===== src/rtl/spi_host_master.sv =====
// spi_host_master: host-side SPI mode-0 initiator issuing single 24-bit register/RAM frames
module spi_host_master #(
    parameter int CLK_DIV = 4,
    parameter int CS_GAP  = 2
) (
    input  logic       clk,
    input  logic       reset,
    input  logic       i_req,
    input  logic       i_we,
    input  logic [9:0] i_addr,
    input  logic [7:0] i_wdata,
    output logic       o_busy,
    output logic       o_done,
    output logic [7:0] o_rdata,
    output logic       o_sclk,
    output logic       o_ssn,
    output logic       o_mosi,
    input  logic       i_miso
);
    localparam int DW = (CLK_DIV > 2) ? $clog2(CLK_DIV) : 1;
    localparam logic [DW-1:0] DIV_LAST = DW'(CLK_DIV - 1);
    localparam logic [5:0] HALF_LAST = 6'd47;
    localparam logic [5:0] GAP_LAST = 6'(CS_GAP - 1);

    typedef enum logic [2:0] {S_IDLE, S_SETUP, S_SHIFT, S_HOLD, S_GAP} state_t;

    state_t          r_state;
    logic [DW-1:0]   r_div;
    logic [5:0]      r_half;
    logic [23:0]     r_tx;
    logic [7:0]      r_rx;
    logic            r_we;
    logic            r_sclk;
    logic            r_ssn;
    logic            r_busy;
    logic            r_done;
    logic [7:0]      r_rdata;

    state_t          w_state;
    logic [DW-1:0]   w_div;
    logic [5:0]      w_half;
    logic [23:0]     w_tx;
    logic [7:0]      w_rx;
    logic            w_we;
    logic            w_sclk;
    logic            w_ssn;
    logic            w_busy;
    logic            w_done;
    logic [7:0]      w_rdata;
    logic            w_div_last;
    logic [DW-1:0]   w_div_inc;
    logic [7:0]      w_wbyte;

    assign w_div_last = (r_div == DIV_LAST);
    assign w_div_inc  = w_div_last ? '0 : r_div + DW'(1);
    assign w_wbyte    = i_we ? i_wdata : 8'h00;

    assign o_busy  = r_busy;
    assign o_done  = r_done;
    assign o_rdata = r_rdata;
    assign o_sclk  = r_sclk;
    assign o_ssn   = r_ssn;
    assign o_mosi  = r_tx[23];

    // State and output registers; reset aborts any frame without a done pulse
    always_ff @(posedge clk) begin
        if (!reset) begin
            r_state <= S_IDLE;
            r_div   <= '0;
            r_half  <= '0;
            r_tx    <= '0;
            r_rx    <= '0;
            r_we    <= 1'b0;
            r_sclk  <= 1'b0;
            r_ssn   <= 1'b1;
            r_busy  <= 1'b0;
            r_done  <= 1'b0;
            r_rdata <= 8'h00;
        end else begin
            r_state <= w_state;
            r_div   <= w_div;
            r_half  <= w_half;
            r_tx    <= w_tx;
            r_rx    <= w_rx;
            r_we    <= w_we;
            r_sclk  <= w_sclk;
            r_ssn   <= w_ssn;
            r_busy  <= w_busy;
            r_done  <= w_done;
            r_rdata <= w_rdata;
        end
    end

    // Next state and next register values; MOSI is the shifter MSB so it reads 0 whenever the shifter is empty
    always_comb begin
        w_state = r_state;
        w_div   = r_div;
        w_half  = r_half;
        w_tx    = r_tx;
        w_rx    = r_rx;
        w_we    = r_we;
        w_sclk  = r_sclk;
        w_ssn   = r_ssn;
        w_busy  = r_busy;
        w_done  = 1'b0;
        w_rdata = r_rdata;
        case (r_state)
            S_IDLE: begin
                if (i_req) begin
                    w_state = S_SETUP;
                    w_div   = '0;
                    w_half  = '0;
                    w_tx    = {i_we, 5'b0, i_addr, w_wbyte};
                    w_we    = i_we;
                    w_ssn   = 1'b0;
                    w_busy  = 1'b1;
                end
            end
            S_SETUP: begin
                w_div = w_div_inc;
                if (w_div_last) begin
                    w_state = S_SHIFT;
                    w_sclk  = 1'b1;
                    w_rx    = {r_rx[6:0], i_miso};
                end
            end
            S_SHIFT: begin
                w_div = w_div_inc;
                if (w_div_last) begin
                    if (r_half == HALF_LAST) begin
                        w_state = S_HOLD;
                        w_sclk  = 1'b0;
                    end else begin
                        w_half = r_half + 6'd1;
                        w_sclk = ~r_sclk;
                        if (r_sclk)
                            w_tx = {r_tx[22:0], 1'b0};
                        else
                            w_rx = {r_rx[6:0], i_miso};
                    end
                end
            end
            S_HOLD: begin
                w_div = w_div_inc;
                if (w_div_last) begin
                    w_state = S_GAP;
                    w_half  = '0;
                    w_tx    = '0;
                    w_ssn   = 1'b1;
                    w_done  = 1'b1;
                    w_rdata = r_we ? r_rdata : r_rx;
                end
            end
            S_GAP: begin
                w_div = w_div_inc;
                if (w_div_last) begin
                    if (r_half == GAP_LAST) begin
                        w_state = S_IDLE;
                        w_busy  = 1'b0;
                    end else begin
                        w_half = r_half + 6'd1;
                    end
                end
            end
            default: begin
                w_state = S_IDLE;
                w_div   = '0;
                w_tx    = '0;
                w_sclk  = 1'b0;
                w_ssn   = 1'b1;
                w_busy  = 1'b0;
            end
        endcase
    end
endmodule

===== config.mk =====
export PLATFORM = asap7
export DESIGN_NAME = spi_host_master
export DESIGN_NICKNAME = d
export VERILOG_FILES = /design/src/rtl/spi_host_master.sv
export SDC_FILE = /design/constraint.sdc
export NUM_CORES = 1
export LEC_CHECK = 0
export ABC_AREA = 0
export BUFFER_PORTS_ARGS = -buffer_cell BUFx4_ASAP7_75t_R
export CORE_MARGIN = 1
export CORE_UTILIZATION = 60
export CORNER = BC
export CTS_BUF_LIST = BUFx4_ASAP7_75t_R
export DETAILED_ROUTE_END_ITERATION = 10
export GPL_TIMING_DRIVEN = 1
export PLACE_DENSITY = 0.8
export SLEW_MARGIN = 10
export SYNTH_ARGS = -nofsm -noshare
export SYNTH_HDL_FRONTEND = slang
export SYNTH_SLANG_ARGS = --single-unit

===== constraint.sdc =====
# times in ps, capacitances in fF
create_clock -name clk -period 705 [get_ports clk]
set_clock_uncertainty 15 [all_clocks]
set_input_delay 35.25 -clock clk [delete_from_list [all_inputs] [get_ports clk]]
set_output_delay 35.25 -clock clk [all_outputs]
set_load 1 [all_outputs]

==> flow_summary.json, run 1 <==
{
  "status": "finished, final reports clean",
  "synthArstFlopShare_pct": 0,
  "syn_inst": 324,
  "final_area_um2": 44.64,
  "track_usage_pct": 7.586,
  "crit_type": "reg2reg",
  "fin_crit_sh_pct": 39.64,
  "start_kind": "register",
  "yosys_warnings": 1,
  "synth_common_cells": "INVx1 (60), DFFHQNx1 (56), OA211x2 (38)",
  "postLayoutSetupSlackWorst_ps": 425.6,
  "clock_latency_ps": 45,
  "cp_max_fo": 24,
  "place_congestion": 0.5054,
  "grt_pass1_vias": 2509,
  "numClockSinks": 56,
  "synthAdderAreaFrac_pct": 0,
  "synth-seq-area-share_pct": 39.83,
  "relSlewSlack_pct": 63.37,
  "postCtsSetupRepairBufs": 0,
  "hold_class": "in2reg",
  "grt_max_degree": 62,
  "synth-compound-area-share_pct": 27.70,
  "io_buffers": 35,
  "clk_pin_slew_ps": 24,
  "drt_wl_total_um": 658,
  "grt_overflow": 0,
  "powerDensity_mw_per_mm2": 4905,
  "synthDominantCellAreaShare_pct": 39.83,
  "synth_area_leaders": "DFFHQNx1 (40%), OA211x2 (11%), INVx1 (6.4%)",
  "syn-cell-area_um2": 41.00,
  "cts_tree": "done",
  "wl_m2_um": 265,
  "hold_viol_final": 0,
  "vias_per_cell": 6.998,
  "rsz0062_at_grt": "false",
  "cp.arrival_ps": 302,
  "synth-simple-area-share_pct": 18.49,
  "antenna_left": 0,
  "finish.net_count": 363,
  "synth_comb_area_leader": "compound AO/OA/AOI/OAI gates",
  "layout_min_cycle_time_ps": 279.4,
  "yosys.cell_types.count": 34,
  "yosysMostFrequentCell": "INVx1",
  "ctsHoldBuffers": 0,
  "die_area_um2": 105.4,
  "area_growth_pct": 8.890,
  "maxCapViolations": 0,
  "first_pass_iters": 4,
  "dp_slack_ps": 426.8,
  "hpwlAfterDp_um": 450.2,
  "initial_core_util_pct": 61.67,
  "synth_top_area_cell": "DFFHQNx1",
  "post_route_cells_drive_above_1_share_pct": 37.83,
  "worst_ir_drop_vdd_v": 0.001413,
  "power_leakage_nw": 28.91,
  "dr_wl_m4_um": 59,
  "critPathRequiredTime_ps": 727,
  "reg2reg_slack_ps": 426,
  "setup_viol": 0,
  "num_vias": 2806,
  "h-tree-depth": 2,
  "ioPinCount": 36,
  "rows": 30,
  "wl_m3_um": 303,
  "synth_ff_type": "DFFHQNx1",
  "dp_cells": 393,
  "drc": 0,
  "tns_ps": 0,
  "n_antenna_cell": 0,
  "cts-resized-gates": 0,
  "grt_pass1_wl_um": 1088,
  "die_w_um": 10.27,
  "cts_buffer_depth": 2,
  "postSynthAreaPerCell_um2": 0.1265,
  "worstSetupEndpointType": "register",
  "drv_slew": 0,
  "fmax_ghz": 3.579,
  "cts_made_buffers": 5,
  "core_area_um2": 66.48,
  "syn_nets": 347,
  "placed_area_um2": 43.86,
  "instances_no_fill": 401,
  "synth_xor_xnor_area_share_pct": 1.565,
  "worst_pin_slew_ps": 117.2,
  "cts_root_buf": "BUFx4",
  "synth_seq_cells": 56,
  "avgRoutedWirePerCell_um": 1.641,
  "chipHeight_um": 10.27,
  "drt_iter0_markers": 71
}
==> logic make-up (layout without fill, tap and decap cells) <==
kind of cell           Yosys count  after routing
AO/OA/AOI/OAI                   97             97
XOR/XNOR                         4              4
buffers and inverters           86            103
flip-flops                      56             56
AND/OR/NAND/NOR                 81             81
==> placed cells by master, fill, tap and decap left out, drive strengths merged, types with 3 or more instances in the layout <==
master  instances
AND2           14
AND3           16
AND4            5
AO21           13
AO221          11
AO32           13
AOI21           3
BUF            40
DFFHQN         56
INV            63
NAND2          15
NOR2            6
NOR3            3
OA21           14
OA211          38
OR2             9
OR3             8
==> state kept, by name, summed over array words and instances, names as in the netlist <==
| signal | flops |
|---|---|
| o_done | 1 |
| o_ssn | 1 |
| r_tx | 24 |
| o_sclk | 1 |
| r_state | 3 |
| r_rx | 8 |
| r_div | 2 |
| r_half | 6 |
| o_busy | 1 |
| r_we | 1 |
| o_rdata | 8 |
==> through the flow <==
| stage | hold WS, ps | total power, mW | utilization, % |
|---|---|---|---|
| floorplan | 32.41 | 0.1572 | - |
| global placement | 33.64 | 0.1620 | 65.96 |
| detailed placement | 32.94 | 0.1622 | 65.96 |
| CTS | 3.690 | 0.2200 | 67.15 |
| global route | 2.703 | 0.2246 | 67.15 |
| finish | 4.214 | 0.2190 | 67.15 |
==> layout make-up <==
class / count / area, um2
tap: 60 / 1.750
fill: 364 / 21.84
clock inverter: 3 / 0.2770
clock buffer: 5 / 0.5103
sequential: 56 / 16.33
timing repair buffer: 35 / 3.572
multi-input combinational: 182 / 19.58
inverter: 60 / 2.624
==> worst max-delay path, stage by stage (launching register included) <==
cell and delay, ps:
DFFHQNx1 81, AND4x1 44, AO211x2 27, AO21x1 56
AND3x1 25, OA21x2 15
==> report_power, final <==
| group | switching, mW | total (mW) | internal [mW] |
|---|---|---|---|
| registers | 0.00337 | 0.128 | 0.124 |
| clock network | 0.0411 | 0.0615 | 0.0204 |
| logic | 0.0132 | 0.0297 | 0.0165 |
==> worst paths after layout <==
| path | from | endpoint | depth (start not counted) |
|---|---|---|---|
| max | r_state[1]$_SDFFE_PN0P_ | r_tx[20]$_SDFFE_PN0P_ | 5 |
| min | i_wdata[0] | r_tx[0]$_SDFFE_PN0P_ | 3 |
| max reg2reg | r_state[1]$_SDFFE_PN0P_ | r_tx[20]$_SDFFE_PN0P_ | 5 |
| min reg2reg | o_ssn$_SDFFE_PN1P_ | o_ssn$_SDFFE_PN1P_ | 3 |
==> routing by layer <==
metal	share of wire [%]	track usage, %	up-vias
M5	4.3	2.960	0
M6	0	0	0
M3	46	13.52	178
M4	9.0	1.946	30
M7	0	0	-
M2	40	18.79	1444
M1	-	-	1154
No activity file was read; power rests on OpenSTA's default activity.
==> run 2: changes to the inputs <==
- clock period: 705 -> 260 ps (I/O delays scaled with it)
==> run 2 against run 1 <==
  * Maximum frequency rose by 20%
  * Wire length rose by 5.9%
  * Sequential share of layout area fell by 1.3 points
  * Die area did not move
  * Critical path depth did not move
  * Non-clock buffer count rose by 22
  * First-iteration DRC count rose by 110%
  * Via count rose by 4.8%
  * Core utilization rose by 2.5 points
  * Flip-flop and latch count did not move
  * Global-route usage rose by 0.56 points
  * Critical endpoint is now r_rx[5]$_SDFFE_PN0P_
  * Largest power group unchanged
==> flow_summary.json, run 2 (same netlist as run 1, synthesis figures left out) <==
{
  "n_antenna_cell": 0,
  "first_pass_iters": 5,
  "finish.net_count": 385,
  "drc": 0,
  "setup_viol": 0,
  "critPathRequiredTime_ps": 283,
  "postLayoutSetupSlackWorst_ps": 26.68,
  "layout_min_cycle_time_ps": 233.3,
  "cts_tree": "done",
  "reg2reg_slack_ps": 27,
  "cts_buffer_depth": 2,
  "chipHeight_um": 10.27,
  "place_congestion": 0.5185,
  "ctsHoldBuffers": 17,
  "drv_slew": 0,
  "seqPwrFrac_pct": 58.0,
  "hold_viol_final": 0,
  "total_power_mw": 0.5939,
  "hold_start": "i_we",
  "cp.arrival_ps": 257,
  "r2r.worst_path.cells": 5,
  "grt_pass1_vias": 2771,
  "track_usage_pct": 8.144,
  "p_comb_share_pct": 15.3,
  "final_area_um2": 46.32,
  "cp_max_fo": 17,
  "final_common_cell": "INVx1",
  "ioPinCount": 36,
  "largest_reg_flops": 24,
  "clk_pin_slew_ps": 22,
  "h-tree-depth": 2,
  "worst_pin_slew_ps": 100.2,
  "switching_share_pct": 25.83,
  "avgRoutedWirePerCell_um": 1.648,
  "drt_wl_total_um": 697,
  "wl_m3_um": 323,
  "mostFrequentLayoutCells": "INVx1 (60), DFFHQNx1 (56), BUFx4 (40)",
  "drt_iter0_markers": 147,
  "cts-resized-gates": 0,
  "vias_per_cell": 6.955,
  "hpwlAfterDp_um": 463.6,
  "worstSetupEndpointType": "register",
  "intPower_mw": 0.4404,
  "grt_pass1_wl_um": 1180,
  "r2r_start": "r_half[1]$_SDFFE_PN0P_",
  "p_sw_mw": 0.1534,
  "clock_latency_ps": 46,
  "wl_m2_um": 289,
  "placed_area_um2": 44.35,
  "area_growth_pct": 12.98,
  "status": "finished, final reports clean",
  "num_vias": 2942,
  "rsz0062_at_grt": "false",
  "numClockSinks": 56,
  "dp_slack_ps": 25.98,
  "n_fill_cell": 351,
  "regMostFlops": "r_tx",
  "rows": 30,
  "tns_ps": 0,
  "fmax_ghz": 4.286,
  "dr_wl_m4_um": 57,
  "crit_type": "reg2reg",
  "powerDensity_mw_per_mm2": 12820,
  "min_to": "r_tx[0]$_SDFFE_PN0P_",
  "antenna_left": 0,
  "grt_max_degree": 62,
  "holdPathStages": 4,
  "die_w_um": 10.27,
  "initial_core_util_pct": 61.67,
  "die_area_um2": 105.4,
  "worst_ir_drop_vdd_v": 0.003288,
  "relSlewSlack_pct": 68.69,
  "io_buffers": 35,
  "fin_crit_sh_pct": 89.74,
  "cts_made_buffers": 5,
  "cts_root_buf": "BUFx4",
  "core_area_um2": 66.48,
  "clkPwrFrac_pct": 26.7,
  "maxCapViolations": 0,
  "grt_overflow": 0,
  "postCtsSetupRepairBufs": 0,
  "post_route_cells_drive_above_1_share_pct": 41.60,
  "hold_class": "in2reg",
  "start_kind": "register",
  "r2r_end": "r_rx[5]$_SDFFE_PN0P_",
  "power_leakage_nw": 30.23
}
==> run 2: worst max path at each step <==
| stage | start | to | slack (ps) |
|---|---|---|---|
| detailed placement | r_half[1]$_SDFFE_PN0P_ | r_rx[5]$_SDFFE_PN0P_ | 26 |
| global placement | r_half[1]$_SDFFE_PN0P_ | r_rx[5]$_SDFFE_PN0P_ | 28 |
| CTS | r_half[1]$_SDFFE_PN0P_ | r_rx[5]$_SDFFE_PN0P_ | 29 |
| global route | r_half[1]$_SDFFE_PN0P_ | r_rx[5]$_SDFFE_PN0P_ | 21 |
| finish | r_half[1]$_SDFFE_PN0P_ | r_rx[5]$_SDFFE_PN0P_ | 27 |
| floorplan | r_half[1]$_SDFFE_PN0P_ | r_rx[0]$_SDFFE_PN0P_ | 30 |
==> run 2: power groups by stage <==
stage | combinational (mW) | clock [mW] | sequential, mW
4_1_cts | 0.0906 | 0.159 | 0.344
2_1_floorplan | 0.0723 | 0 | 0.354
3_5_place_dp | 0.0847 | 0 | 0.357
6_report | 0.0911 | 0.159 | 0.344
5_1_grt | 0.0950 | 0.169 | 0.345
3_3_place_gp | 0.0843 | 0 | 0.357
==> run 2: per-layer routing <==
layer  GRT usage (%)  share of wire (%)  vias to the layer above
M1                 -                  -                     1198
M3             14.87                 46                      182
M4             1.946                8.2                       31
M6                 0                  0                        0
M2             20.26                 41                     1531
M7                 0                  0                        -
M5             2.765                3.7                        0
==> run 2: critical path: stages (launching register included) <==
cell,delay [ps]
DFFHQNx1,51
OR4x2,42
OR5x1,33
OA211x2,46
NAND2x1,16
OA211x2,21
==> run 2: layout make-up <==
| class | instances | area [um2] | share of cell area [%] |
|---|---|---|---|
| tap | 60 | 1.750 | 3.777 |
| sequential | 56 | 16.33 | 35.25 |
| clock inverter | 3 | 0.2187 | 0.4721 |
| multi-input combinational | 182 | 19.58 | 42.27 |
| timing repair buffer | 57 | 5.307 | 11.46 |
| clock buffer | 5 | 0.5103 | 1.102 |
| inverter | 60 | 2.624 | 5.666 |
==> run 2: per-stage QoR <==
step	std cells	util, %	hold slack (ps)
global route	423	69.67	1.495
finish	423	69.67	2.486
detailed placement	398	66.71	31.39
global placement	398	66.71	31.05
floorplan	324	-	11.75
CTS	423	69.67	0.9856
==> run 3: changes to the inputs <==
- CELL_PAD_IN_SITES_DETAIL_PLACEMENT: unset -> 0
- CELL_PAD_IN_SITES_GLOBAL_PLACEMENT: unset -> 1
- CORE_UTILIZATION: 60 -> 48
- PLACE_DENSITY: 0.8 -> 0.81
==> run 3 against run 2 <==
  * Sequential share of layout area is 0.21 points lower
  * Clock power grew 4%
  * Total power is 1.1% higher
  * Critical endpoint is now r_tx[0]$_SDFFE_PN0P_
  * Via count fell by 1.7%
  * Die area grew 20%
  * Maximum frequency down 1.6%
  * Largest power group unchanged
==> flow_summary.json, run 3 (same netlist as run 1, synthesis figures left out) <==
{
  "cp_cell_sequence": "AND4x1 -> AO211x2 -> AO21x1 -> BUFx3 -> AND4x1 -> BUFx2 -> OA21x2",
  "final_area_um2": 46.60,
  "worst_pin_slew_ps": 107.3,
  "setup_viol": 0,
  "postLayoutSetupSlackWorst_ps": 22.84,
  "post_route_cells_drive_above_1_share_pct": 41.60,
  "grt.busiest_layer": "M2",
  "seqPwrFrac_pct": 57.4,
  "drt_iter0_markers": 144,
  "cts_tree": "done",
  "rsz0062_at_grt": "false",
  "first_pass_iters": 6,
  "maxCapViolations": 0,
  "largest_reg_flops": 24,
  "postCtsSetupRepairBufs": 0,
  "p_sw_mw": 0.1468,
  "initial_core_util_pct": 50.12,
  "cts_buffer_depth": 2,
  "rows": 33,
  "critPathMostFrequentCell": "AND4x1",
  "die_w_um": 11.24,
  "placed_area_um2": 44.59,
  "regMostFlops": "r_tx",
  "hold_class": "in2reg",
  "ctsHoldBuffers": 17,
  "vias_per_cell": 6.741,
  "critPathMaxStageDelay_ps": 56,
  "dp_cells": 404,
  "die_area_um2": 126.4,
  "total_power_mw": 0.6006,
  "fmax_ghz": 4.217,
  "worst_ir_drop_vdd_v": 0.003683,
  "clock_latency_ps": 44,
  "drt_wl_total_um": 706,
  "r2r_end": "r_tx[0]$_SDFFE_PN0P_",
  "holdPathStages": 5,
  "crit_type": "reg2reg",
  "cp_max_fo": 24,
  "grt_pass1_wl_um": 1161,
  "cts-resized-gates": 0,
  "area_growth_pct": 13.66,
  "h-tree-depth": 2,
  "clk_pin_slew_ps": 22,
  "switching_share_pct": 24.44,
  "cp_num_buf_inv": 2,
  "path_depth": 7,
  "cp.arrival_ps": 260,
  "fin_crit_sh_pct": 91.22,
  "mostFrequentLayoutCells": "INVx1 (60), DFFHQNx1 (56), BUFx4 (42)",
  "final_common_cell": "INVx1",
  "tns_ps": 0,
  "intPower_mw": 0.4538,
  "clkPwrFrac_pct": 27.6,
  "power_leakage_nw": 30.45,
  "slowest_stage": "DFFHQNx1",
  "multi_input_area_um2": 19.58,
  "final_util_pct": 56.97,
  "dp_slack_ps": 26.08,
  "grt_overflow": 0,
  "hold_viol_final": 0,
  "p_comb_share_pct": 15.0,
  "fin_hold_ws_ps": 3.587,
  "cts_root_buf": "BUFx4",
  "drc": 0,
  "grt.m3_usage_pct": 13.23,
  "instances_no_fill": 429,
  "avgRoutedWirePerCell_um": 1.646,
  "chipHeight_um": 11.24,
  "critPathRequiredTime_ps": 283,
  "worstSetupEndpointType": "register",
  "core_area_um2": 81.79,
  "grt_pass1_vias": 2685,
  "reg2reg_slack_ps": 23,
  "cp-startpoint": "r_state[0]$_SDFFE_PN0P_",
  "ioPinCount": 36,
  "n_antenna_cell": 0,
  "grt_max_degree": 62,
  "hpwlAfterDp_um": 456.7,
  "place_congestion": 0.5077,
  "critPathTopFamily": "simple AND/OR/NAND/NOR gates",
  "powerDensity_mw_per_mm2": 12890,
  "status": "finished, final reports clean",
  "gr-usage-m4_pct": 2.066,
  "cp-endpoint": "r_tx[0]$_SDFFE_PN0P_",
  "layout_min_cycle_time_ps": 237.2,
  "drv_slew": 0,
  "cts_made_buffers": 5,
  "start_kind": "register",
  "grt_util_m2_pct": 16.79,
  "r2r_start": "r_state[0]$_SDFFE_PN0P_",
  "relSlewSlack_pct": 66.47,
  "track_usage_pct": 6.936,
  "io_buffers": 35,
  "numClockSinks": 56,
  "r2r.worst_path.cells": 7,
  "num_vias": 2892,
  "n_fill_cell": 437,
  "finish.net_count": 385,
  "antenna_left": 0,
  "register_area_um2": 16.33
}
[run 3: cell count changes in the layout (fill, tap and decap cells not counted), sizes merged]
cell	previous run	this run
BUF	62	64
INV	63	61
[run 3: worst min-delay path by stage]
stage,startpoint,end,slack [ps]
6_report,i_miso,r_rx[0]$_SDFFE_PN0P_,4
5_1_grt,i_we,r_tx[23]$_SDFFE_PN0P_,3
4_1_cts,i_we,r_tx[0]$_SDFFE_PN0P_,1
3_5_place_dp,i_wdata[0],r_tx[0]$_SDFFE_PN0P_,31
3_3_place_gp,i_wdata[0],r_tx[0]$_SDFFE_PN0P_,31
2_1_floorplan,reset,r_half[2]$_SDFFE_PN0P_,12
[run 3: cell type report]
type | instances | area share (%)
multi-input cells | 182 | 42.02
flip-flops and latches | 56 | 35.04
repair buffers | 57 | 11.51
inverters | 60 | 5.632
well taps | 66 | 4.130
clock buffers | 7 | 1.533
clock inverters | 1 | 0.1252
[run 3: tightest hold or removal path, delay by kind of cell]
family          cells  cell delay, ps
simple gates        1               6
compound gates      1              22
buf+inv             3              34
[run 3: routing by layer]
layer	vias up	wire [um]
M1	1198	-
M2	1529	303
M3	138	321
M4	27	57
M5	0	24
M6	0	0
M7	-	0
[run 3: power groups by stage]
stage / Combinational [mW] / Clock [mW] / Sequential [mW]
after floorplan: 0.0723 / 0 / 0.354
after global routing: 0.0947 / 0.176 / 0.345
final: 0.0904 / 0.166 / 0.345
after CTS: 0.0905 / 0.167 / 0.345
after global placement: 0.0845 / 0 / 0.358
after detailed placement: 0.0846 / 0 / 0.358
